This design was run with modified .lib files in place of the original ASAP7 PDK's. Gate delays, capacitances and power were changed (see the excerpt below), so these are not the results of the original ASAP7. The PDK's .lef, .gds and wire RC files are unchanged.

File: src/rtl/hm01b0_tx_pkg.sv
// Shared pattern codes, FSM states and counter sizing for the HM01B0-style stream transmitter.
package hm01b0_tx_pkg;

  typedef enum logic [1:0] {
    PAT_CHECK1 = 2'd0,
    PAT_CHECK8 = 2'd1,
    PAT_XRAMP  = 2'd2,
    PAT_XYRAMP = 2'd3
  } pattern_e;

  typedef enum logic [2:0] {
    ST_IDLE,
    ST_VFRONT,
    ST_LINE,
    ST_HBLANK,
    ST_VBACK
  } state_e;

  // Width of a counter stepping through n values 0..n-1 (never narrower than one bit).
  function automatic int cnt_w(input int n);
    return (n > 1) ? $clog2(n) : 1;
  endfunction

endpackage

File: src/rtl/hm01b0_pattern_gen.sv
// Combinational test-pattern source: (x, y, pattern) -> 8-bit pixel, no latency, no flow control.
module hm01b0_pattern_gen
  import hm01b0_tx_pkg::*;
(
  input  logic [7:0] i_x,
  input  logic [7:0] i_y,
  input  pattern_e   i_pattern,
  output logic [7:0] o_pix
);

  always_comb begin
    o_pix = 8'h00;
    case (i_pattern)
      PAT_CHECK1: o_pix = (i_x[0] ^ i_y[0]) ? 8'hFF : 8'h00;
      PAT_CHECK8: o_pix = (i_x[3] ^ i_y[3]) ? 8'hFF : 8'h00;
      PAT_XRAMP:  o_pix = i_x;
      PAT_XYRAMP: o_pix = i_x + i_y;
      default:    o_pix = 8'h00;
    endcase
  end

endmodule

File: src/rtl/hm01b0_stream_tx.sv
// HM01B0-style camera transmitter: free-running pixclk, frame/line timing FSM stepping on pixclk falls.
// Outputs are registered and change only on the clock edge where pixclk drops; no backpressure.
module hm01b0_stream_tx
  import hm01b0_tx_pkg::*;
#(
  parameter int WIDTH   = 320,
  parameter int HEIGHT  = 240,
  parameter int H_BLANK = 16,
  parameter int V_FRONT = 8,
  parameter int V_BACK  = 32,
  parameter int CLKDIV  = 2
) (
  input  logic        i_clock,
  input  logic        i_reset,
  input  logic        i_enable,
  input  logic [1:0]  i_pattern_sel,
  output logic        o_pixclk,
  output logic [7:0]  o_pixdata,
  output logic        o_hsync,
  output logic        o_vsync,
  output logic        o_frame_done,
  output logic [15:0] o_frame_count
);

  localparam int DIV_W  = cnt_w(CLKDIV);
  localparam int X_W    = cnt_w(WIDTH);
  localparam int Y_W    = cnt_w(HEIGHT);
  localparam int B_MAX0 = (H_BLANK > V_FRONT) ? H_BLANK : V_FRONT;
  localparam int B_MAX  = (B_MAX0 > V_BACK) ? B_MAX0 : V_BACK;
  localparam int B_W    = cnt_w(B_MAX);

  localparam logic [DIV_W-1:0] DIV_LAST = DIV_W'(CLKDIV - 1);
  localparam logic [X_W-1:0]   X_LAST   = X_W'(WIDTH - 1);
  localparam logic [Y_W-1:0]   Y_LAST   = Y_W'(HEIGHT - 1);
  // A zero-length blanking phase still occupies exactly one tick.
  localparam logic [B_W-1:0]   HB_LAST  = B_W'((H_BLANK > 0) ? H_BLANK - 1 : 0);
  localparam logic [B_W-1:0]   VF_LAST  = B_W'((V_FRONT > 0) ? V_FRONT - 1 : 0);
  localparam logic [B_W-1:0]   VB_LAST  = B_W'((V_BACK > 0) ? V_BACK - 1 : 0);

  logic [DIV_W-1:0] r_div;
  logic             r_pixclk;
  state_e           r_state;
  pattern_e         r_pat;
  logic [X_W-1:0]   r_x;
  logic [Y_W-1:0]   r_y;
  logic [B_W-1:0]   r_cnt;
  logic [7:0]       r_pixdata;
  logic             r_hsync;
  logic             r_vsync;
  logic             r_frame_done;
  logic [15:0]      r_frame_count;

  logic             w_tick;
  logic [7:0]       w_gen_x;
  logic [7:0]       w_gen_y;
  logic [7:0]       w_pix;

  assign w_tick = r_pixclk && (r_div == DIV_LAST);

  // The generator looks one pixel ahead: the value it produces is registered on the coming tick.
  always_comb begin
    w_gen_x = 8'd0;
    w_gen_y = 8'(r_y);
    case (r_state)
      ST_LINE:   w_gen_x = 8'(r_x) + 8'd1;
      ST_HBLANK: w_gen_y = 8'(r_y) + 8'd1;
      default:   ;
    endcase
  end

  hm01b0_pattern_gen u_pattern_gen (
    .i_x       (w_gen_x),
    .i_y       (w_gen_y),
    .i_pattern (r_pat),
    .o_pix     (w_pix)
  );

  always_ff @(posedge i_clock or posedge i_reset) begin
    if (i_reset) begin
      r_div         <= '0;
      r_pixclk      <= 1'b0;
      r_state       <= ST_IDLE;
      r_pat         <= PAT_CHECK1;
      r_x           <= '0;
      r_y           <= '0;
      r_cnt         <= '0;
      r_pixdata     <= 8'h00;
      r_hsync       <= 1'b0;
      r_vsync       <= 1'b0;
      r_frame_done  <= 1'b0;
      r_frame_count <= 16'h0000;
    end else begin
      r_frame_done <= 1'b0;
      if (r_div == DIV_LAST) begin
        r_div    <= '0;
        r_pixclk <= ~r_pixclk;
      end else begin
        r_div <= r_div + DIV_W'(1);
      end

      if (w_tick) begin
        case (r_state)
          ST_IDLE: begin
            if (i_enable) begin
              r_pat   <= pattern_e'(i_pattern_sel);
              r_x     <= '0;
              r_y     <= '0;
              r_cnt   <= '0;
              r_vsync <= 1'b1;
              r_state <= ST_VFRONT;
            end
          end
          ST_VFRONT: begin
            if (r_cnt == VF_LAST) begin
              r_hsync   <= 1'b1;
              r_pixdata <= w_pix;
              r_x       <= '0;
              r_state   <= ST_LINE;
            end else begin
              r_cnt <= r_cnt + B_W'(1);
            end
          end
          ST_LINE: begin
            if (r_x == X_LAST) begin
              r_hsync   <= 1'b0;
              r_pixdata <= 8'h00;
              r_cnt     <= '0;
              r_state   <= ST_HBLANK;
            end else begin
              r_x       <= r_x + X_W'(1);
              r_pixdata <= w_pix;
            end
          end
          ST_HBLANK: begin
            if (r_cnt != HB_LAST) begin
              r_cnt <= r_cnt + B_W'(1);
            end else if (r_y != Y_LAST) begin
              r_y       <= r_y + Y_W'(1);
              r_x       <= '0;
              r_hsync   <= 1'b1;
              r_pixdata <= w_pix;
              r_state   <= ST_LINE;
            end else begin
              r_vsync       <= 1'b0;
              r_frame_done  <= 1'b1;
              r_frame_count <= r_frame_count + 16'd1;
              r_cnt         <= '0;
              r_state       <= ST_VBACK;
            end
          end
          ST_VBACK: begin
            if (r_cnt == VB_LAST) r_state <= ST_IDLE;
            else                  r_cnt   <= r_cnt + B_W'(1);
          end
          default: r_state <= ST_IDLE;
        endcase
      end
    end
  end

  assign o_pixclk      = r_pixclk;
  assign o_pixdata     = r_pixdata;
  assign o_hsync       = r_hsync;
  assign o_vsync       = r_vsync;
  assign o_frame_done  = r_frame_done;
  assign o_frame_count = r_frame_count;

endmodule

File: config.mk
export PLATFORM = asap7
export DESIGN_NAME = hm01b0_stream_tx
export DESIGN_NICKNAME = d
export VERILOG_FILES = /design/src/rtl/hm01b0_tx_pkg.sv /design/src/rtl/hm01b0_pattern_gen.sv /design/src/rtl/hm01b0_stream_tx.sv
export SDC_FILE = /design/constraint.sdc
export NUM_CORES = 1
export LEC_CHECK = 0
export BC_NLDM_LIB_FILES = /design/modified/asap7sc7p5t_AO_RVT_FF_nldm_211120.lib /design/modified/asap7sc7p5t_INVBUF_RVT_FF_nldm_220122.lib /design/modified/asap7sc7p5t_OA_RVT_FF_nldm_211120.lib /design/modified/asap7sc7p5t_SIMPLE_RVT_FF_nldm_211120.lib /design/modified/asap7sc7p5t_SEQ_RVT_FF_nldm_220123.lib
export BUFFER_PORTS_ARGS = -buffer_cell BUFx2_ASAP7_75t_R
export CAP_MARGIN = 10
export CORE_ASPECT_RATIO = 1.2
export CORE_UTILIZATION = 45
export CORNER = BC
export DETAILED_ROUTE_END_ITERATION = 6
export GPL_ROUTABILITY_DRIVEN = 0
export GPL_TIMING_DRIVEN = 0
export PLACE_DENSITY_LB_ADDON = 0.15
export SYNTH_ARGS = -nofsm -noshare
export SYNTH_HDL_FRONTEND = slang
export SYNTH_HIERARCHICAL = 1
export SYNTH_MINIMUM_KEEP_SIZE = 0
export SYNTH_SLANG_ARGS = --single-unit
File: constraint.sdc
# times in ps, capacitances in fF
create_clock -name i_clock -period 560 [get_ports i_clock]
set_input_delay 112 -clock i_clock [delete_from_list [all_inputs] [get_ports i_clock]]
set_output_delay 112 -clock i_clock [all_outputs]
set_load 5 [all_outputs]
File: asap7_excerpts/config.mk
# From asap7/config.mk (excerpt)
# The design's config.mk overrides what is set with ?=.
export DONT_USE_CELLS          = *x1p*_ASAP7* *xp*_ASAP7*
export DONT_USE_CELLS          += SDF* ICG*
export IO_PLACER_H             ?= M4
export IO_PLACER_V             ?= M5
export PLACE_DENSITY ?= 0.60
export MIN_ROUTING_LAYER       ?= M2
export MIN_CLK_ROUTING_LAYER   ?= M4
export MAX_ROUTING_LAYER       ?= M7
File: asap7_excerpts/tech.lef
# From asap7/lef/asap7_tech_1x_201209.lef (excerpt)
LAYER M1
  TYPE ROUTING ;
  DIRECTION VERTICAL ;
  PITCH 0.036 ;
  WIDTH 0.018 ;
END M1
LAYER M2
  TYPE ROUTING ;
  DIRECTION HORIZONTAL ;
  WIDTH 0.018 ;
  PITCH 0.045 0.036 ;
END M2
LAYER M3
  TYPE ROUTING ;
  DIRECTION VERTICAL ;
  PITCH 0.036 ;
  WIDTH 0.018 ;
END M3
LAYER M4
  TYPE ROUTING ;
  DIRECTION HORIZONTAL ;
  PITCH 0.048 ;
  WIDTH 0.024 ;
END M4
LAYER M5
  TYPE ROUTING ;
  DIRECTION VERTICAL ;
  PITCH 0.048 ;
  WIDTH 0.024 ;
END M5
LAYER M6
  TYPE ROUTING ;
  DIRECTION HORIZONTAL ;
  PITCH 0.064 ;
  WIDTH 0.032 ;
END M6
LAYER M7
  TYPE ROUTING ;
  DIRECTION VERTICAL ;
  PITCH 0.064 ;
  WIDTH 0.032 ;
  TYPE ROUTING ;
  DIRECTION VERTICAL ;
END M7
# From asap7/lef/asap7sc7p5t_28_R_1x_220121a.lef (excerpt)
SITE asap7sc7p5t
  CLASS CORE ;
  SIZE 0.054 BY 0.270 ;
END asap7sc7p5t
File: asap7_excerpts/setRC.tcl
# From asap7/setRC.tcl (excerpt)
# Resistance in kohm and capacitance in fF, per um of wire. Final timing uses extracted values instead.
set_layer_rc -layer M2 -resistance 4.62311E-02 -capacitance 1.84542E-01
set_layer_rc -layer M3 -resistance 3.63251E-02 -capacitance 1.53955E-01
set_layer_rc -layer M4 -resistance 2.03083E-02 -capacitance 1.89434E-01
set_layer_rc -layer M5 -resistance 1.93005E-02 -capacitance 1.71593E-01
set_layer_rc -layer M6 -resistance 1.18619E-02 -capacitance 1.76146E-01
set_layer_rc -layer M7 -resistance 1.25311E-02 -capacitance 1.47030E-01
set_wire_rc -signal -resistance 3.23151E-02 -capacitance 1.73323E-01
set_wire_rc -clock -resistance 5.13971E-02 -capacitance 1.44549E-01
File: asap7_excerpts/modified/cells.lib
/* modified .lib (not the original values) */
/* Excerpt of the modified library that the flow read. Cells: for some kinds of gate, the type with
   the most total area after synthesis of the first run. It also covers part of the worst setup path
   after layout of the first run. Some of that path's arcs have their delay table, with only the
   index points near the path's slews and loads. Of an arc's conditions, only those that set its
   delay on the path are kept. Further tables are examples, with their first few index points only.
   All files have the units and conditions of the first. Everything else is left out. */
/* /design/modified/asap7sc7p5t_AO_RVT_FF_nldm_211120.lib (modified) */
library (asap7sc7p5t_AO_RVT_FF_nldm_211120) {
  delay_model : table_lookup;
  capacitive_load_unit (1,ff);
  leakage_power_unit : "1pW";
  time_unit : "1ps";
  voltage_unit : "1V";
  nom_voltage : 0.77;
  lu_table_template (delay_template_7x7_x1) {
    variable_1 : input_net_transition;
    variable_2 : total_output_net_capacitance;
  }
  cell (AO21x1_ASAP7_75t_R) {
    area : 0.08748;
    leakage_power () {
      value : 104.159;
    }
    pin (Y) {
      direction : output;
      function : "(A1 * A2) + (B)";
      timing () {
        related_pin : "A2";
        timing_sense : positive_unate;
        timing_type : combinational;
        cell_rise (delay_template_7x7_x1) {
          index_1 ("5, 10, 20, 40");
          index_2 ("0.72, 1.44");
          values ( \
            "13.6296, 16.127", \
            "15.1503, 17.6443", \
            "17.5376, 20.0927", \
            "20.507, 23.0474" \
          );
        }
      }
    }
    pin (A1) {
      direction : input;
      capacitance : 0.564207;
      rise_capacitance : 0.564207;
      fall_capacitance : 0.556553;
    }
    pin (A2) {
      direction : input;
      capacitance : 0.577097;
      rise_capacitance : 0.577097;
      fall_capacitance : 0.576941;
    }
    pin (B) {
      direction : input;
      capacitance : 0.577361;
      rise_capacitance : 0.570404;
      fall_capacitance : 0.577361;
    }
  }
}
/* /design/modified/asap7sc7p5t_INVBUF_RVT_FF_nldm_220122.lib (modified) */
library (asap7sc7p5t_INVBUF_RVT_FF_nldm_211120) {
  lu_table_template (delay_template_7x7_x1) {
    variable_1 : input_net_transition;
    variable_2 : total_output_net_capacitance;
  }
  power_lut_template (power_template_7x7_x1) {
    variable_1 : input_transition_time;
    variable_2 : total_output_net_capacitance;
  }
  cell (BUFx2_ASAP7_75t_R) {
    area : 0.0729;
    leakage_power () {
      value : 110.463;
    }
    pin (Y) {
      direction : output;
      function : "A";
      timing () {
        related_pin : "A";
        timing_sense : positive_unate;
        timing_type : combinational;
        cell_rise (delay_template_7x7_x1) {
          index_1 ("5, 10, 20");
          index_2 ("1.44, 2.88");
          values ( \
            "14.1163, 16.6604", \
            "15.8125, 18.3501", \
            "18.8185, 21.3402" \
          );
        }
      }
    }
    pin (A) {
      direction : input;
      capacitance : 0.478945;
      rise_capacitance : 0.478945;
      fall_capacitance : 0.478666;
    }
  }
  cell (INVx1_ASAP7_75t_R) {
    area : 0.04374;
    leakage_power () {
      value : 40.4441;
    }
    pin (Y) {
      direction : output;
      function : "!A";
      timing () {
        related_pin : "A";
        timing_sense : negative_unate;
        timing_type : combinational;
        cell_rise (delay_template_7x7_x1) {
          index_1 ("5, 10, 20");
          index_2 ("0.72, 1.44, 2.88");
          values ( \
            "7.41321, 10.232, 15.7516", \
            "9.52282, 12.6323, 18.127", \
            "12.5083, 16.6386, 23.147" \
          );
        }
      }
      internal_power () {
        related_pin : "A";
        rise_power (power_template_7x7_x1) {
          index_1 ("5, 10, 20");
          index_2 ("0.72, 1.44");
          values ( \
            "0.167042, 0.172038", \
            "0.160833, 0.163839", \
            "0.163002, 0.164177" \
          );
        }
      }
    }
    pin (A) {
      direction : input;
      capacitance : 0.717902;
      rise_capacitance : 0.717862;
      fall_capacitance : 0.717902;
    }
  }
}
/* /design/modified/asap7sc7p5t_OA_RVT_FF_nldm_211120.lib (modified) */
library (asap7sc7p5t_OA_RVT_FF_nldm_211120) {
  lu_table_template (delay_template_7x7_x1) {
    variable_1 : input_net_transition;
    variable_2 : total_output_net_capacitance;
  }
  cell (OAI22x1_ASAP7_75t_R) {
    area : 0.1458;
    leakage_power () {
      value : 132.086;
    }
    pin (Y) {
      direction : output;
      function : "(!A1 * !A2) + (!B1 * !B2)";
      timing () {
        related_pin : "A1";
        timing_sense : negative_unate;
        timing_type : combinational;
        cell_rise (delay_template_7x7_x1) {
          index_1 ("5, 10");
          index_2 ("0.72, 1.44, 2.88");
          values ( \
            "7.19225, 9.11405, 12.8199", \
            "8.25438, 10.1705, 13.9218" \
          );
        }
      }
    }
    pin (A1) {
      direction : input;
      capacitance : 0.89823;
      rise_capacitance : 0.885968;
      fall_capacitance : 0.89823;
    }
    pin (A2) {
      direction : input;
      capacitance : 1.00139;
      rise_capacitance : 1.00139;
      fall_capacitance : 1.00067;
    }
    pin (B1) {
      direction : input;
      capacitance : 0.828292;
      rise_capacitance : 0.827257;
      fall_capacitance : 0.828292;
    }
    pin (B2) {
      direction : input;
      capacitance : 0.936945;
      rise_capacitance : 0.936945;
      fall_capacitance : 0.924608;
    }
  }
}
/* /design/modified/asap7sc7p5t_SIMPLE_RVT_FF_nldm_211120.lib (modified) */
library (asap7sc7p5t_SIMPLE_RVT_FF_nldm_250407) {
  lu_table_template (delay_template_7x7) {
    variable_1 : input_net_transition;
    variable_2 : total_output_net_capacitance;
  }
  power_lut_template (power_template_7x7) {
    variable_1 : input_transition_time;
    variable_2 : total_output_net_capacitance;
  }
  cell (AND3x1_ASAP7_75t_R) {
    area : 0.08748;
    cell_leakage_power : 90.92;
    leakage_power () {
      value : 90.92;
    }
    pin (Y) {
      direction : output;
      function : "(A * B * C)";
    }
    pin (A) {
      direction : input;
      capacitance : 0.470392;
      rise_capacitance : 0.469744;
      fall_capacitance : 0.470392;
    }
    pin (B) {
      direction : input;
      capacitance : 0.440962;
      rise_capacitance : 0.440962;
      fall_capacitance : 0.432919;
    }
    pin (C) {
      direction : input;
      capacitance : 0.4647;
      rise_capacitance : 0.4647;
      fall_capacitance : 0.456104;
    }
  }
  cell (AND4x1_ASAP7_75t_R) {
    area : 0.10206;
    pin (Y) {
      direction : output;
      function : "(A * B * C * D)";
      timing () {
        related_pin : "A";
        timing_sense : positive_unate;
        timing_type : combinational;
        cell_rise (delay_template_7x7) {
          index_1 ("5, 10");
          index_2 ("0.72, 1.44, 2.88");
          values ( \
            "23.7929, 27.3995, 33.4537", \
            "25.2399, 28.8449, 34.884" \
          );
        }
      }
    }
    pin (A) {
      direction : input;
      capacitance : 0.473465;
      rise_capacitance : 0.472599;
      fall_capacitance : 0.473465;
    }
    pin (B) {
      direction : input;
      capacitance : 0.441978;
      rise_capacitance : 0.441978;
      fall_capacitance : 0.434388;
    }
    pin (C) {
      direction : input;
      capacitance : 0.44072;
      rise_capacitance : 0.44072;
      fall_capacitance : 0.432455;
    }
    pin (D) {
      direction : input;
      capacitance : 0.45364;
      rise_capacitance : 0.45364;
      fall_capacitance : 0.444851;
    }
  }
  cell (MAJx2_ASAP7_75t_R) {
    area : 0.13122;
    cell_leakage_power : 127.088;
    leakage_power () {
      value : 127.088;
    }
    pin (Y) {
      direction : output;
      function : "(A * B) + (A * C) + (B * C)";
      timing () {
        related_pin : "A";
        timing_sense : positive_unate;
        timing_type : combinational;
        cell_rise (delay_template_7x7) {
          index_1 ("5, 10");
          index_2 ("1.44, 2.88");
          values ( \
            "15.7411, 18.1764", \
            "17.1091, 19.5407" \
          );
        }
      }
    }
    pin (A) {
      direction : input;
      capacitance : 0.633685;
      rise_capacitance : 0.633685;
      fall_capacitance : 0.633392;
    }
    pin (B) {
      direction : input;
      capacitance : 1.20067;
      rise_capacitance : 1.19006;
      fall_capacitance : 1.20067;
    }
    pin (C) {
      direction : input;
      capacitance : 1.03398;
      rise_capacitance : 1.03153;
      fall_capacitance : 1.03398;
    }
  }
  cell (NAND2x1_ASAP7_75t_R) {
    area : 0.08748;
    cell_leakage_power : 70.8321;
    leakage_power () {
      value : 70.8321;
    }
    pin (Y) {
      direction : output;
      function : "(!A) + (!B)";
      timing () {
        related_pin : "A";
        timing_sense : negative_unate;
        timing_type : combinational;
        cell_rise (delay_template_7x7) {
          index_1 ("5, 10");
          index_2 ("0.72, 1.44");
          values ( \
            "8.84063, 11.1232", \
            "10.7091, 13.0053" \
          );
        }
      }
    }
    pin (A) {
      direction : input;
      capacitance : 0.820025;
      rise_capacitance : 0.820025;
      fall_capacitance : 0.794436;
    }
    pin (B) {
      direction : input;
      capacitance : 0.821218;
      rise_capacitance : 0.819994;
      fall_capacitance : 0.821218;
    }
  }
  cell (NOR2x1_ASAP7_75t_R) {
    area : 0.08748;
    cell_leakage_power : 61.4697;
    leakage_power () {
      value : 61.4697;
    }
    pin (Y) {
      direction : output;
      function : "(!A * !B)";
      timing () {
        related_pin : "A";
        timing_sense : negative_unate;
        timing_type : combinational;
        cell_rise (delay_template_7x7) {
          index_1 ("5, 10");
          index_2 ("0.72, 1.44, 2.88");
          values ( \
            "8.9924, 11.496, 16.3928", \
            "10.6076, 13.1912, 18.1125" \
          );
        }
      }
    }
    pin (A) {
      direction : input;
      capacitance : 0.893341;
      rise_capacitance : 0.863255;
      fall_capacitance : 0.893341;
    }
    pin (B) {
      direction : input;
      capacitance : 0.905436;
      rise_capacitance : 0.905436;
      fall_capacitance : 0.903829;
    }
  }
  cell (OR3x1_ASAP7_75t_R) {
    area : 0.08748;
    cell_leakage_power : 77.1751;
    leakage_power () {
      value : 77.1751;
    }
    pin (Y) {
      direction : output;
      function : "(A) + (B) + (C)";
    }
    pin (A) {
      direction : input;
      capacitance : 0.496808;
      rise_capacitance : 0.496808;
      fall_capacitance : 0.495875;
    }
    pin (B) {
      direction : input;
      capacitance : 0.466022;
      rise_capacitance : 0.45711;
      fall_capacitance : 0.466022;
    }
    pin (C) {
      direction : input;
      capacitance : 0.491164;
      rise_capacitance : 0.481204;
      fall_capacitance : 0.491164;
    }
  }
  cell (OR4x2_ASAP7_75t_R) {
    area : 0.11664;
    pin (Y) {
      direction : output;
      function : "(A) + (B) + (C) + (D)";
      timing () {
        related_pin : "B";
        timing_sense : positive_unate;
        timing_type : combinational;
        cell_fall (delay_template_7x7) {
          index_1 ("20, 40");
          index_2 ("1.44, 2.88, 5.76");
          values ( \
            "60.2864, 66.2707, 75.8689", \
            "68.4001, 74.4071, 83.9807" \
          );
        }
      }
    }
    pin (A) {
      direction : input;
      capacitance : 0.499284;
      rise_capacitance : 0.499284;
      fall_capacitance : 0.498412;
    }
    pin (B) {
      direction : input;
      capacitance : 0.466617;
      rise_capacitance : 0.457727;
      fall_capacitance : 0.466617;
    }
    pin (C) {
      direction : input;
      capacitance : 0.464879;
      rise_capacitance : 0.45561;
      fall_capacitance : 0.464879;
    }
    pin (D) {
      direction : input;
      capacitance : 0.478583;
      rise_capacitance : 0.46817;
      fall_capacitance : 0.478583;
    }
  }
  cell (TIEHIx1_ASAP7_75t_R) {
    area : 0.04374;
    cell_leakage_power : 1.107;
    leakage_power () {
      value : 1.107;
    }
    pin (H) {
      direction : output;
      function : "1";
    }
  }
  cell (XNOR2x2_ASAP7_75t_R) {
    area : 0.16038;
    cell_leakage_power : 145.103;
    leakage_power () {
      value : 145.103;
    }
    pin (Y) {
      direction : output;
      function : "(A * B) + (!A * !B)";
      internal_power () {
        related_pin : "B";
        rise_power (power_template_7x7) {
          index_1 ("5, 10, 20");
          index_2 ("1.44, 2.88");
          values ( \
            "1.7297, 1.757", \
            "1.71318, 1.73884", \
            "1.70316, 1.72934" \
          );
        }
      }
    }
    pin (A) {
      direction : input;
      capacitance : 1.00648;
      rise_capacitance : 1.00052;
      fall_capacitance : 1.00648;
    }
    pin (B) {
      direction : input;
      capacitance : 0.943336;
      rise_capacitance : 0.943336;
      fall_capacitance : 0.853942;
    }
  }
  cell (XOR2x2_ASAP7_75t_R) {
    area : 0.16038;
    pin (Y) {
      direction : output;
      function : "(A * !B) + (!A * B)";
      timing () {
        related_pin : "B";
        timing_sense : positive_unate;
        timing_type : combinational;
        when : "!A";
        cell_fall (delay_template_7x7) {
          index_1 ("10, 20");
          index_2 ("1.44, 2.88");
          values ( \
            "23.7569, 26.8219", \
            "26.5287, 29.5911" \
          );
        }
      }
    }
    pin (A) {
      direction : input;
      capacitance : 0.926118;
      rise_capacitance : 0.854409;
      fall_capacitance : 0.926118;
    }
    pin (B) {
      direction : input;
      capacitance : 1.00602;
      rise_capacitance : 1.00602;
      fall_capacitance : 0.999936;
    }
  }
}
/* /design/modified/asap7sc7p5t_SEQ_RVT_FF_nldm_220123.lib (modified) */
library (asap7sc7p5t_SEQ_RVT_FF_nldm_220123) {
  lu_table_template (delay_template_7x7) {
    variable_1 : input_net_transition;
    variable_2 : total_output_net_capacitance;
  }
  power_lut_template (passive_power_template_7x1) {
    variable_1 : input_transition_time;
  }
  cell (DFFASRHQNx1_ASAP7_75t_R) {
    area : 0.37908;
    leakage_power () {
      value : 354.648;
    }
    pin (QN) {
      direction : output;
      function : "IQN";
      timing () {
        related_pin : "CLK";
        timing_sense : non_unate;
        timing_type : rising_edge;
        cell_fall (delay_template_7x7) {
          index_1 ("20, 40");
          index_2 ("2.88, 5.76");
          values ( \
            "50.5881, 60.1227", \
            "54.6843, 64.2266" \
          );
        }
      }
    }
    pin (CLK) {
      direction : input;
      capacitance : 0.477994;
      rise_capacitance : 0.477994;
      fall_capacitance : 0.47781;
      internal_power () {
        when : "(!D * !RESETN * !SETN * !QN)";
        rise_power (passive_power_template_7x1) {
          index_1 ("5, 10");
          values ( \
            "0.26091, 0.257135" \
          );
        }
      }
    }
    pin (D) {
      direction : input;
      capacitance : 0.592258;
      rise_capacitance : 0.592258;
      fall_capacitance : 0.589485;
    }
    pin (RESETN) {
      direction : input;
      capacitance : 0.762764;
      rise_capacitance : 0.762764;
      fall_capacitance : 0.760288;
    }
    pin (SETN) {
      direction : input;
      capacitance : 1.10624;
      rise_capacitance : 1.104;
      fall_capacitance : 1.10624;
    }
    ff (IQN,IQNN) {
      clear : "!SETN";
      clocked_on : "CLK";
      next_state : "!D";
      preset : "!RESETN";
    }
  }
}
The following results are with the modified .lib, not the original.
# Use of the excerpt's cells after synthesis of the first run
# synth_cells_by_type
cell,n,area_um2
DFFASRHQNx1,56,21.228
XNOR2x2,21,3.368
INVx1,65,2.843
NAND2x1,27,2.362
AO21x1,26,2.274
AND3x1,22,1.925
BUFx2,25,1.822
OAI22x1,12,1.750
OR3x1,19,1.662
NOR2x1,18,1.575
AND4x1,12,1.225
XOR2x2,6,0.962
MAJx2,3,0.394
OR4x2,1,0.117
TIEHIx1,1,0.044
other types (24),136,16.373
total,450,59.924

# Cell delays on the worst setup path of the routed design of the first run
# Loads are pin plus wire capacitance. Wire resistance can move a delay away from a plain table lookup.
# layout_launch
kind,reg-to-reg
launch_clk_at_ps,48.7
# layout_arcs
cell,pins,edge_in_out,wire_delay_in_ps,input_slew_ps,fanout,load_fF,arc_delay_ps,t_out_ps
DFFASRHQNx1,CLK->QN,rise->fall,0.0,25.4,6,4.49,56.9,105.6
OR4x2,B->Y,fall->fall,0.3,36.1,7,5.26,80.2,186.1
OR4x1,D->Y,fall->fall,0.4,42.4,4,3.30,71.6,258.1
OR3x1,C->Y,fall->fall,0.7,44.2,3,1.88,53.5,312.2
OR2x2,B->Y,fall->fall,0.1,27.7,1,1.04,39.9,352.3
XOR2x2,B->Y,fall->fall,0.1,13.5,3,2.63,27.1,379.5
AO21x1,B->Y,fall->fall,0.1,14.5,2,1.31,20.7,400.3
OR3x1,C->Y,fall->fall,0.1,11.2,1,1.16,40.9,441.4
AO31x2,A2->Y,fall->fall,0.1,21.4,1,2.44,20.7,462.2
XNOR2x1,B->Y,fall->rise,0.5,11.4,1,0.63,10.3,473.0
AO21x1,A2->Y,rise->rise,0.0,16.9,1,0.59,16.3,489.4
AND4x1,A->Y,rise->rise,0.0,8.0,1,0.64,24.3,513.7
AO21x1,B->Y,rise->rise,0.1,12.6,1,0.68,13.5,527.2
# layout_path_end
arrival_ps,527.3
required_ps,597.2
path_slack_ps,70.0

The following results are with the modified .lib, not the original.
==> impl_metrics.py, run 1 <==
metrics = {
    "floorplanning": {
        "die_h_um": 14.64,
        "dieWidth_um": 12.53,
        "dieArea_um2": 183.5,
        "num_rows": 46,
        "start_util": 0.4606,
        "io_pins": 33,
        "core-area_um2": 130.1,
    },
    "placed_design": {
        "dpl.hpwl_um": 904.5,
        "port_buffers": 32,
    },
    "logic_synthesis": {
        "synth_compound_area_frac": 0.2144,
        "yosys.area.top_type": "DFFASRHQNx1",
        "synth_top_area_share": 0.3543,
        "synth_xor_area_frac": 0.07810,
        "synth_simple_gate_area_frac": 0.2579,
        "seq_area_frac_synth": 0.3543,
        "syn_inst": 450,
        "ys_types": 39,
        "syn_area_per_cell_um2": 0.1332,
        "synth-warning-count": 33,
        "async_flop_share": 1.000,
        "synth.area.top_cells": "DFFASRHQNx1 (35%), XNOR2x2 (5.6%), INVx1 (4.7%)",
        "synth-seq-cells": 56,
        "synth_flop_cell": "DFFASRHQNx1",
        "synthAdderAreaFrac": 0.009976,
        "mappedNetlistArea_um2": 59.92,
        "synth_comb_area_leader": "simple AND/OR/NAND/NOR gates",
    },
    "route": {
        "via_count": 4283,
        "drt-vias-per-instance": 6.703,
        "drc": 0,
        "detail-route-antenna-nets": 0,
        "wl_per_cell_um": 1.829,
        "detail_route.wirelength_um": 1169,
        "drt_pass1_iterations": 4,
        "drtIter0Drc": 99,
    },
    "worst_setup_path": {
        "crit_chain": "OR4x2 > OR4x1 > OR3x1 > OR2x2 > XOR2x2 > AO21x1 > OR3x1 > AO31x2 > XNOR2x1 > AO21x1 > AND4x1 > AO21x1",
        "path_common_cell": "AO21x1",
        "cp_top_family": "simple AND/OR/NAND/NOR gates",
        "r2r_cells": 12,
        "end_kind": "flip-flop",
        "cp.required_ps": 597,
        "crit_fanout": 7,
        "reg2reg_slack_ps": 70,
        "r2r-end": "o_pixdata[7]$_DFFE_PP0P_",
        "cp-start-kind": "flip-flop",
        "slowest_stage": "OR4x2",
        "r2r_start": "r_y[1]$_DFFE_PP0P_",
        "cpPeakStageDelay_ps": 80,
        "crit_type": "flip-flop to flip-flop",
        "crit_arrival_ps": 527,
        "crit_buf_inv": 0,
    },
    "clock_tree": {
        "htreeDepth": 2,
        "cts_tree": "done",
        "clk_pin_slew_ps": 26,
        "cts.path.max_buffers": 2,
        "cts_setup_buffers": 0,
        "cts_resized": 0,
        "root_buffer": "BUFx4",
        "worstSkewPairLatency_ps": 52,
        "postCtsHoldBufs": 0,
        "numCtsBuffers": 5,
        "cts_sinks": 56,
    },
    "power": {
        "ir_worst_vdd_uv": 2353,
        "p_sw_mw": 0.05888,
        "power.share.clock": 0.636,
        "leakagePower_nw": 54.79,
        "p_per_area_nw_per_um2": 3411,
        "internal_power_mw": 0.1780,
        "seqPwrFrac": 0.321,
        "p_comb_frac": 0.043,
        "switching_share": 0.2485,
    },
    "sta": {
        "finalClockSkew_ps": 5.387,
        "clock.fmax_mhz": 2041,
        "finalHoldViolations": 0,
        "setup_viol": 0,
        "worstMarginPinSlew_ps": 80.73,
        "period_share": 0.8751,
        "rsz0062_at_grt": "no",
        "timing.final.crit_period_ps": 490.0,
        "slew_headroom": 0.7477,
        "maxSlewViolCount": 0,
        "fin_tns_setup_ps": 0,
    },
    "global_route": {
        "grt_pass1_wl_um": 1938,
        "track_usage": 0.08111,
        "grt-ovfl-total": 0,
        "grt_pass1_vias": 4091,
        "grt_max_degree": 24,
    },
    "min_path": {
        "min_to": "r_div$_DFF_PP0_",
        "hold_path_depth": 0,
        "hp-class": "flip-flop to flip-flop",
        "hp-start": "r_div$_DFF_PP0_",
    },
    "finish": {
        "drive_gt1_frac": 0.3090,
        "diodes": 0,
        "final_nets": 552,
        "synthToLayoutAreaGrowth_pct": 15.94,
        "final_core_util": 0.5340,
    },
    "flow_run": {
        "cap_viol_max_count": 0,
    },
    "status": {
        "status": "completed",
    },
}
cells in the mapped netlist (14+ instances only):
master,count
BUFx2,25
NAND2x1,27
OR2x2,14
OR3x1,19
NOR2x1,18
OR4x1,15
AND2x2,15
AND3x1,22
AO21x1,26
DFFASRHQNx1,56
INVx1,65
OA211x2,14
XNOR2x2,21
cells in the final DEF, fill, tap and decap left out, types with 3 or more instances in the layout:
| cell type | instances |
|---|---|
| INVx1 | 64 |
| BUFx2 | 57 |
| DFFASRHQNx1 | 56 |
| TIEHIx1 | 56 |
| NAND2x1 | 27 |
| AO21x1 | 26 |
| AND3x1 | 22 |
| XNOR2x2 | 21 |
| OR3x1 | 19 |
| NOR2x1 | 18 |
| OR4x1 | 15 |
| AND2x2 | 15 |
| OR2x2 | 14 |
| OA211x2 | 14 |
| OA21x2 | 13 |
| AND4x1 | 12 |
| OAI22x1 | 12 |
| OR5x1 | 9 |
| OAI21x1 | 9 |
| AO31x2 | 8 |
| AOI21x1 | 7 |
| XOR2x2 | 6 |
| BUFx4 | 5 |
| NOR3x1 | 4 |
| AO22x1 | 4 |
| AO32x1 | 3 |
| AND5x1 | 3 |
| NAND3x1 | 3 |
| BUFx3 | 3 |
| MAJx2 | 3 |
cells by family (layout without fill, tap and decap cells):
group,Yosys count,count (layout)
simple gates,162,162
compound gates,104,104
buf+inv,94,136
flops,56,56
xor+xnor,29,29
fa+ha+maj,4,4
other cells,1,56
metrics by stage:
stage / total power, mW / hold WS, ps / std cells / worst slack, ps / instance area, µm²
floorplan: 0.08482 / 34.91 / 505 / 102.4 / 62.33
CTS: 0.2380 / 37.26 / 639 / 69.23 / 69.47
detailed placement: 0.08872 / 37.93 / 631 / 72.68 / 68.00
finish: 0.2370 / 36.77 / 639 / 69.95 / 69.47
global placement: 0.08656 / 36.51 / 629 / 74.56 / 67.35
global route: 0.2425 / 39.02 / 639 / 56.71 / 69.47
worst max-delay path by stage:
stage | start | end | slack, ps | depth (start not counted)
2_1_floorplan | r_y[1]$_DFFE_PP0P_ | o_pixdata[7]$_DFFE_PP0P_ | 102 | 12
3_3_place_gp | r_y[1]$_DFFE_PP0P_ | o_pixdata[7]$_DFFE_PP0P_ | 75 | 12
3_5_place_dp | r_y[1]$_DFFE_PP0P_ | o_pixdata[7]$_DFFE_PP0P_ | 73 | 12
4_1_cts | r_y[1]$_DFFE_PP0P_ | o_pixdata[7]$_DFFE_PP0P_ | 69 | 12
5_1_grt | r_y[1]$_DFFE_PP0P_ | o_pixdata[7]$_DFFE_PP0P_ | 57 | 12
6_report | r_y[1]$_DFFE_PP0P_ | o_pixdata[7]$_DFFE_PP0P_ | 70 | 12
per-layer routing:
metal	vias to the layer above	global-route usage	wire length, µm
M1	1690	-	-
M7	-	0	0
M2	2400	0.1715	434
M3	168	0.1827	644
M6	0	0	0
M5	0	0.01886	26
M4	25	0.01738	64
power by group through the flow:
stage / clock, mW / sequential (mW) / combinational, mW
detailed placement: 0 / 0.0787 / 0.0100
floorplan: 0 / 0.0790 / 0.00578
global route: 0.155 / 0.0761 / 0.0109
CTS: 0.152 / 0.0761 / 0.0100
finish: 0.151 / 0.0761 / 0.0101
global placement: 0 / 0.0792 / 0.00735
sequential cells by signal, summed over array words and instances (netlist names):
| register | flops |
|---|---|
| o_frame_count | 16 |
| r_x | 9 |
| o_pixdata | 8 |
| r_y | 8 |
| r_cnt | 5 |
| r_state | 3 |
| r_pat | 2 |
| o_frame_done | 1 |
| o_hsync | 1 |
| o_pixclk | 1 |
| o_vsync | 1 |
| r_div | 1 |
layout make-up:
type / instances / area (µm²)
plain buffers: 29 / 2.231
clock buffers: 7 / 1.385
clock inverters: 1 / 0.08748
fillers: 729 / 60.64
inverters: 65 / 2.858
multi-input cells: 299 / 33.58
flip-flops and latches: 56 / 21.23
well taps: 92 / 2.683
tie cells: 56 / 2.449
repair buffers: 34 / 2.974
Power figures use the tool's default switching activity.
==> run 2, diff against run 1 <==
--- a/config.mk
+++ b/config.mk
@@ -5,11 +5,14 @@
 export SDC_FILE = /design/constraint.sdc
 export NUM_CORES = 1
 export LEC_CHECK = 0
+export ABC_AREA = 1
 export BC_NLDM_LIB_FILES = /design/modified/asap7sc7p5t_AO_RVT_FF_nldm_211120.lib /design/modified/asap7sc7p5t_INVBUF_RVT_FF_nldm_220122.lib /design/modified/asap7sc7p5t_OA_RVT_FF_nldm_211120.lib /design/modified/asap7sc7p5t_SIMPLE_RVT_FF_nldm_211120.lib /design/modified/asap7sc7p5t_SEQ_RVT_FF_nldm_220123.lib
 export BUFFER_PORTS_ARGS = -buffer_cell BUFx2_ASAP7_75t_R
 export CAP_MARGIN = 10
+export CELL_PAD_IN_SITES_DETAIL_PLACEMENT = 0
+export CELL_PAD_IN_SITES_GLOBAL_PLACEMENT = 2
 export CORE_ASPECT_RATIO = 1.2
-export CORE_UTILIZATION = 45
+export CORE_UTILIZATION = 41
 export CORNER = BC
 export DETAILED_ROUTE_END_ITERATION = 6
 export GPL_ROUTABILITY_DRIVEN = 0
The following results are with the modified .lib, not the original.
==> run 2 against run 1 <==
Effect of this change:
- final area is 11% higher
- core utilization is 5.4 points lower
- cell count is 15% higher
- via count is 2.1% higher
- largest power group unchanged
- critical endpoint is now o_pixdata[0]$_DFFE_PP0P_
- combinational power grew to 2.7 times the previous value
- synthesized area is 13% higher
- global-route usage is 1.2 points lower
- clock power is 22% lower
- hold slack worse by 1.6 ps
- highest routed layer unchanged
- total power is 7.8% lower
- non-clock buffer count is 17 lower
==> impl_metrics.py, run 2 <==
metrics = {
    "status": {
        "status": "completed",
    },
    "worst_setup_path": {
        "crit_arrival_ps": 439,
        "crit_fanout": 10,
        "r2r_cells": 13,
        "crit_type": "flip-flop to flip-flop",
        "cp-start-kind": "flip-flop",
        "r2r_start": "r_state[2]$_DFFE_PP0P_",
        "cp.required_ps": 607,
        "end_kind": "flip-flop",
        "reg2reg_slack_ps": 168,
        "r2r-end": "o_pixdata[0]$_DFFE_PP0P_",
    },
    "placed_design": {
        "place_inst": 725,
        "port_buffers": 32,
        "dp_slack_ps": 171.5,
        "post_dp_cell_area_um2": 75.90,
        "dpl.hpwl_um": 1004,
    },
    "sta": {
        "rsz0062_at_grt": "no",
        "worstMarginPinSlew_ps": 96.21,
        "maxSlewViolCount": 0,
        "period_share": 0.7006,
        "timing.final.crit_period_ps": 392.3,
        "finalHoldViolations": 0,
        "finalClockSkew_ps": 3.837,
        "fin_tns_setup_ps": 0,
        "slew_headroom": 0.6994,
        "setup_viol": 0,
        "timing.hold.ws_ps": 35.17,
        "clock.fmax_mhz": 2549,
        "postLayoutSetupSlackWorst_ps": 167.7,
    },
    "logic_synthesis": {
        "syn_inst": 534,
        "synth-seq-cells": 56,
        "async_flop_share": 1.000,
        "yosys.area.top_type": "DFFASRHQNx1",
        "synthAdderAreaFrac": 0.004965,
        "synth_comb_area_leader": "simple AND/OR/NAND/NOR gates",
        "mappedNetlistArea_um2": 67.54,
        "synth.area.top_cells": "DFFASRHQNx1 (31%), OAI21x1 (19%), NAND2x1 (12%)",
        "ys_types": 34,
        "synth_simple_gate_area_frac": 0.2886,
        "synth_flop_cell": "DFFASRHQNx1",
        "synthTopCellsByCount": "OAI21x1 (108), INVx1 (102), NAND2x1 (90)",
        "synth_xor_area_frac": 0.05225,
        "seq_area_frac_synth": 0.3143,
        "synth_compound_area_frac": 0.2485,
        "synth-warning-count": 33,
        "syn_area_per_cell_um2": 0.1265,
        "synth.most_common_cell": "OAI21x1",
        "synth_top_area_share": 0.3143,
    },
    "clock_tree": {
        "cts_resized": 0,
        "cts.path.max_buffers": 2,
        "cts_sinks": 56,
        "htreeDepth": 2,
        "worstSkewPairLatency_ps": 50,
        "clk_pin_slew_ps": 25,
        "root_buffer": "BUFx4",
        "numCtsBuffers": 5,
        "cts_setup_buffers": 0,
        "cts_tree": "done",
        "postCtsHoldBufs": 0,
    },
    "finish": {
        "final_core_util": 0.4795,
        "drive_gt1_frac": 0.1696,
        "fillCellCount": 897,
        "diodes": 0,
        "final_common_cell": "OAI21x1",
        "synthToLayoutAreaGrowth_pct": 14.03,
        "largest_register_ffs": 16,
        "layout_common_cells": "OAI21x1 (108), INVx1 (101), NAND2x1 (90), DFFASRHQNx1 (56), TIEHIx1 (56)",
        "final_cells": 733,
        "final_cell_area_um2": 77.01,
        "final_nets": 636,
    },
    "route": {
        "detail_route.wirelength_um": 1195,
        "drt-vias-per-instance": 5.965,
        "m3WireLength_um": 677,
        "wl_m2_um": 450,
        "drtIter0Drc": 29,
        "detail-route-antenna-nets": 0,
        "wl_m4_um": 41,
        "via_count": 4372,
        "wl_per_cell_um": 1.630,
        "drt_pass1_iterations": 3,
        "drc": 0,
    },
    "floorplanning": {
        "dieArea_um2": 220.3,
        "dieWidth_um": 13.72,
        "die_h_um": 16.06,
        "start_util": 0.4205,
        "io_pins": 33,
        "num_rows": 51,
        "core-area_um2": 160.6,
    },
    "min_path": {
        "hp-class": "flip-flop to flip-flop",
        "hold_path_depth": 0,
        "min_to": "r_div$_DFF_PP0_",
        "hp-start": "r_div$_DFF_PP0_",
    },
    "flow_run": {
        "cap_viol_max_count": 0,
    },
    "global_route": {
        "grt_pass1_vias": 4299,
        "grt_pass1_wl_um": 2002,
        "grt_max_degree": 22,
        "grt-ovfl-total": 0,
        "track_usage": 0.06916,
    },
    "power": {
        "p_sw_mw": 0.06612,
        "leakagePower_nw": 52.31,
        "internal_power_mw": 0.1523,
        "p_per_area_nw_per_um2": 2837,
        "total_power_mw": 0.2185,
        "switching_share": 0.3026,
        "seqPwrFrac": 0.335,
        "power.share.clock": 0.539,
        "p_comb_frac": 0.126,
        "ir_worst_vdd_uv": 3040,
    },
}
run 2: cell count changes after synthesis, moves of 19 or more:
cell | previous run | this run
INVx1 | 65 | 102
NAND2x1 | 27 | 90
NAND3x1 | 3 | 23
NOR2x1 | 18 | 44
OAI21x1 | 9 | 108
OR3x1 | 19 | 0
XNOR2x2 | 21 | 1
run 2: worst max path at each step:
stage                                           to  cells after the start              startpoint
final                     o_pixdata[0]$_DFFE_PP0P_                     13  r_state[2]$_DFFE_PP0P_
after global routing      o_pixdata[0]$_DFFE_PP0P_                     13  r_state[0]$_DFFE_PP0P_
after CTS                 o_pixdata[0]$_DFFE_PP0P_                     13  r_state[0]$_DFFE_PP0P_
after detailed placement  o_pixdata[0]$_DFFE_PP0P_                     13  r_state[0]$_DFFE_PP0P_
after global placement    o_pixdata[0]$_DFFE_PP0P_                     13  r_state[0]$_DFFE_PP0P_
after floorplan           o_pixdata[0]$_DFFE_PP0P_                     13  r_state[2]$_DFFE_PP0P_
run 2: logic make-up after synthesis:
family | count (synthesis)
buffers and inverters | 120
other | 1
DFF | 56
and+or+nand+nor | 186
xor gates and xnor gates | 22
adders and majority gates | 2
AOI/OAI and AO/OA | 147
run 2: cell type report:
type | count | area (µm²) | area share
Multi-Input combinational cell | 357 | 40.14 | 0.5212
Sequential cell | 56 | 21.23 | 0.2757
Inverter | 108 | 4.957 | 0.06437
Timing Repair Buffer | 34 | 2.974 | 0.03862
Tap cell | 102 | 2.974 | 0.03862
Tie cell | 56 | 2.449 | 0.03181
Buffer | 12 | 1.181 | 0.01534
Clock buffer | 7 | 1.021 | 0.01325
Clock inverter | 1 | 0.08748 | 0.001136
run 2: critical path, cell delays in order, from the launching register on:
cell and delay (ps):
DFFASRHQNx1 44, BUFx6f 20, NAND2x1 18, NOR2x1 25
BUFx2 35, NAND3x1 25, INVx1 28, XOR2x2 40
INVx3 11, AOI211x1 45, OR2x2 58, BUFx3 16
NAND2x1 10, OAI21x1 8
run 2: power by group through the flow:
stage | registers, mW | clock network (mW) | logic [mW]
final | 0.0732 | 0.118 | 0.0275
after global routing | 0.0733 | 0.125 | 0.0292
after CTS | 0.0732 | 0.121 | 0.0277
after detailed placement | 0.0756 | 0 | 0.0276
after global placement | 0.0758 | 0 | 0.0248
after floorplan | 0.0757 | 0 | 0.0201
run 2: routing by layer:
metal,vias up,part of all wire,global-route usage
M1,1800,-,-
M2,2446,0.38,0.1389
M3,100,0.57,0.1627
M4,26,0.034,0.01454
M5,0,0.021,0.01537
M6,0,0,0
M7,-,0,0
==> run 3, diff against run 2 <==
--- a/config.mk
+++ b/config.mk
@@ -12,7 +12,7 @@
 export CELL_PAD_IN_SITES_DETAIL_PLACEMENT = 0
 export CELL_PAD_IN_SITES_GLOBAL_PLACEMENT = 2
 export CORE_ASPECT_RATIO = 1.2
-export CORE_UTILIZATION = 41
+export CORE_UTILIZATION = 37
 export CORNER = BC
 export DETAILED_ROUTE_END_ITERATION = 6
 export GPL_ROUTABILITY_DRIVEN = 0
==> constraint.sdc (replaced) <==
# times in ps, capacitances in fF
create_clock -name i_clock -period 340 [get_ports i_clock]
set_input_delay 68 -clock i_clock [delete_from_list [all_inputs] [get_ports i_clock]]
set_output_delay 68 -clock i_clock [all_outputs]
set_load 5 [all_outputs]
The following results are with the modified .lib, not the original.
==> run 3 against run 2 <==
Effect of this change:
- register-to-register slack got worse by 150 ps
- combinational power up 66%
- clock skew shrank 0.26 ps
- maximum frequency rose by 21%
- via count grew 1.8%
- critical path type unchanged
- critical endpoint is now o_pixdata[4]$_DFFE_PP0P_
==> impl_metrics.py, run 3 (synthesized netlist as in run 2, its figures left out) <==
metrics = {
    "status": {
        "status": "completed",
    },
    "floorplanning": {
        "dieWidth_um": 14.33,
        "die_h_um": 16.80,
        "io_pins": 33,
        "num_rows": 54,
        "core-area_um2": 178.7,
        "dieArea_um2": 240.8,
        "start_util": 0.3779,
    },
    "finish": {
        "final_core_util": 0.4329,
        "final_cells": 742,
        "register_area_um2": 21.23,
        "final_nets": 639,
        "final_common_cell": "OAI21x1",
        "layout_common_cells": "OAI21x1 (108), INVx1 (99), NAND2x1 (88), DFFASRHQNx1 (56), TIEHIx1 (56)",
        "synthToLayoutAreaGrowth_pct": 14.57,
        "multiInputGateArea_um2": 40.27,
        "final_cell_area_um2": 77.38,
        "largest_register_ffs": 16,
        "diodes": 0,
        "drive_gt1_frac": 0.1814,
        "fillCellCount": 1007,
    },
    "clock_tree": {
        "numCtsBuffers": 5,
        "worstSkewPairLatency_ps": 50,
        "root_buffer": "BUFx4",
        "clk_pin_slew_ps": 26,
        "cts_sinks": 56,
        "cts.path.max_buffers": 2,
        "htreeDepth": 2,
        "postCtsHoldBufs": 0,
        "cts_tree": "done",
    },
    "sta": {
        "setup_viol": 0,
        "finalClockSkew_ps": 3.576,
        "fin_tns_setup_ps": 0,
        "finalHoldViolations": 0,
        "timing.hold.ws_ps": 28.48,
        "clock.fmax_mhz": 3096,
        "postLayoutSetupSlackWorst_ps": 17.05,
        "worstMarginPinSlew_ps": 94.70,
        "period_share": 0.9498,
        "timing.final.crit_period_ps": 322.9,
        "maxSlewViolCount": 0,
        "slew_headroom": 0.7041,
    },
    "global_route": {
        "track_usage": 0.06760,
        "grt-ovfl-total": 0,
        "grt_pass1_wl_um": 2114,
        "grt_pass1_vias": 4300,
        "grt_max_degree": 25,
    },
    "worst_setup_path": {
        "crit_chain": "BUFx3 > NAND2x2 > NOR2x1 > BUFx4f > AND2x2 > NAND2x1 > INVx1 > FAx1 > INVx1 > NAND3x1 > OAI21x1 > XOR2x2 > OAI21x1 > NAND2x1 > OAI21x1",
        "cp-start-kind": "flip-flop",
        "cp_top_family": "simple AND/OR/NAND/NOR gates",
        "slowest_stage": "DFFASRHQNx1",
        "end_kind": "flip-flop",
        "crit_fanout": 10,
        "path_common_cell": "OAI21x1",
        "crit_arrival_ps": 361,
        "crit_type": "flip-flop to flip-flop",
        "cpPeakStageDelay_ps": 41,
        "crit_buf_inv": 4,
        "cp.required_ps": 378,
    },
    "route": {
        "drtIter0Drc": 68,
        "drt_pass1_iterations": 4,
        "wl_m2_um": 541,
        "wl_m4_um": 42,
        "drt-vias-per-instance": 6.000,
        "wl_per_cell_um": 1.709,
        "m3WireLength_um": 660,
        "detail_route.wirelength_um": 1268,
        "drc": 0,
        "detail-route-antenna-nets": 0,
        "via_count": 4452,
    },
    "power": {
        "p_per_area_nw_per_um2": 3977,
        "total_power_mw": 0.3077,
        "ir_worst_vdd_uv": 2258,
        "leakagePower_nw": 52.79,
    },
    "placed_design": {
        "dp_slack_ps": -28.13,
        "port_buffers": 32,
        "place_inst": 731,
        "dpl.hpwl_um": 1020,
        "post_dp_cell_area_um2": 76.20,
    },
    "min_path": {
        "hp-class": "primary input to asynchronous set/reset pin",
    },
    "flow_run": {
        "cap_viol_max_count": 0,
    },
}
[run 3: changes by cell type in the layout (fill, tap and decap cells not counted), sizes merged]
cell and change:
BUF +1, INV +2
[run 3: cell type report]
cell class	instances	area share
clock buffers	5	0.006595
multi-input cells	357	0.5204
flip-flops and latches	56	0.2744
clock inverters	3	0.003203
tie cells	56	0.03166
repair buffers	37	0.04183
inverters	108	0.06444
plain buffers	12	0.01677
well taps	108	0.04070
[run 3: metal layers]
metal | vias to the layer above | global-route usage | share of wire
M6 | 0 | 0 | 0
M3 | 106 | 0.1446 | 0.52
M1 | 1808 | - | -
M7 | - | 0 | 0
M5 | 0 | 0.01276 | 0.018
M4 | 24 | 0.01269 | 0.033
M2 | 2514 | 0.1567 | 0.43
[run 3: where the power goes]
group,internal [mW],switching [mW],leakage (nW),total [mW]
clock,0.0565,0.0850,0.706,0.141
combinational,0.0187,0.0270,41.1,0.0457
sequential,0.120,0.000886,11.0,0.121
total,0.195,0.113,52.8,0.308
[run 3: timing repair]
action / 4_1_cts / 5_1_grt
resized for setup: 0 / 4
setup buffers: 3 / 0
endpoints found under the setup margin: 4 / 5
[run 3: final timing paths]
kind / from / endpoint / slack (ps) / cells after the start
max: r_state[0]$_DFFE_PP0P_ / o_pixdata[4]$_DFFE_PP0P_ / 17 / 15
min: i_reset / o_frame_count[5]$_DFFE_PP0P_ / 28 / 2
max reg2reg: r_state[0]$_DFFE_PP0P_ / o_pixdata[4]$_DFFE_PP0P_ / 17 / 15
min reg2reg: r_div$_DFF_PP0_ / r_div$_DFF_PP0_ / 35 / 0
max in group asynchronous: i_reset / r_state[2]$_DFFE_PP0P_ / 235 / 4
min in group i_clock: i_pattern_sel[0] / r_pat[0]$_DFFE_PP0P_ / 29 / 3
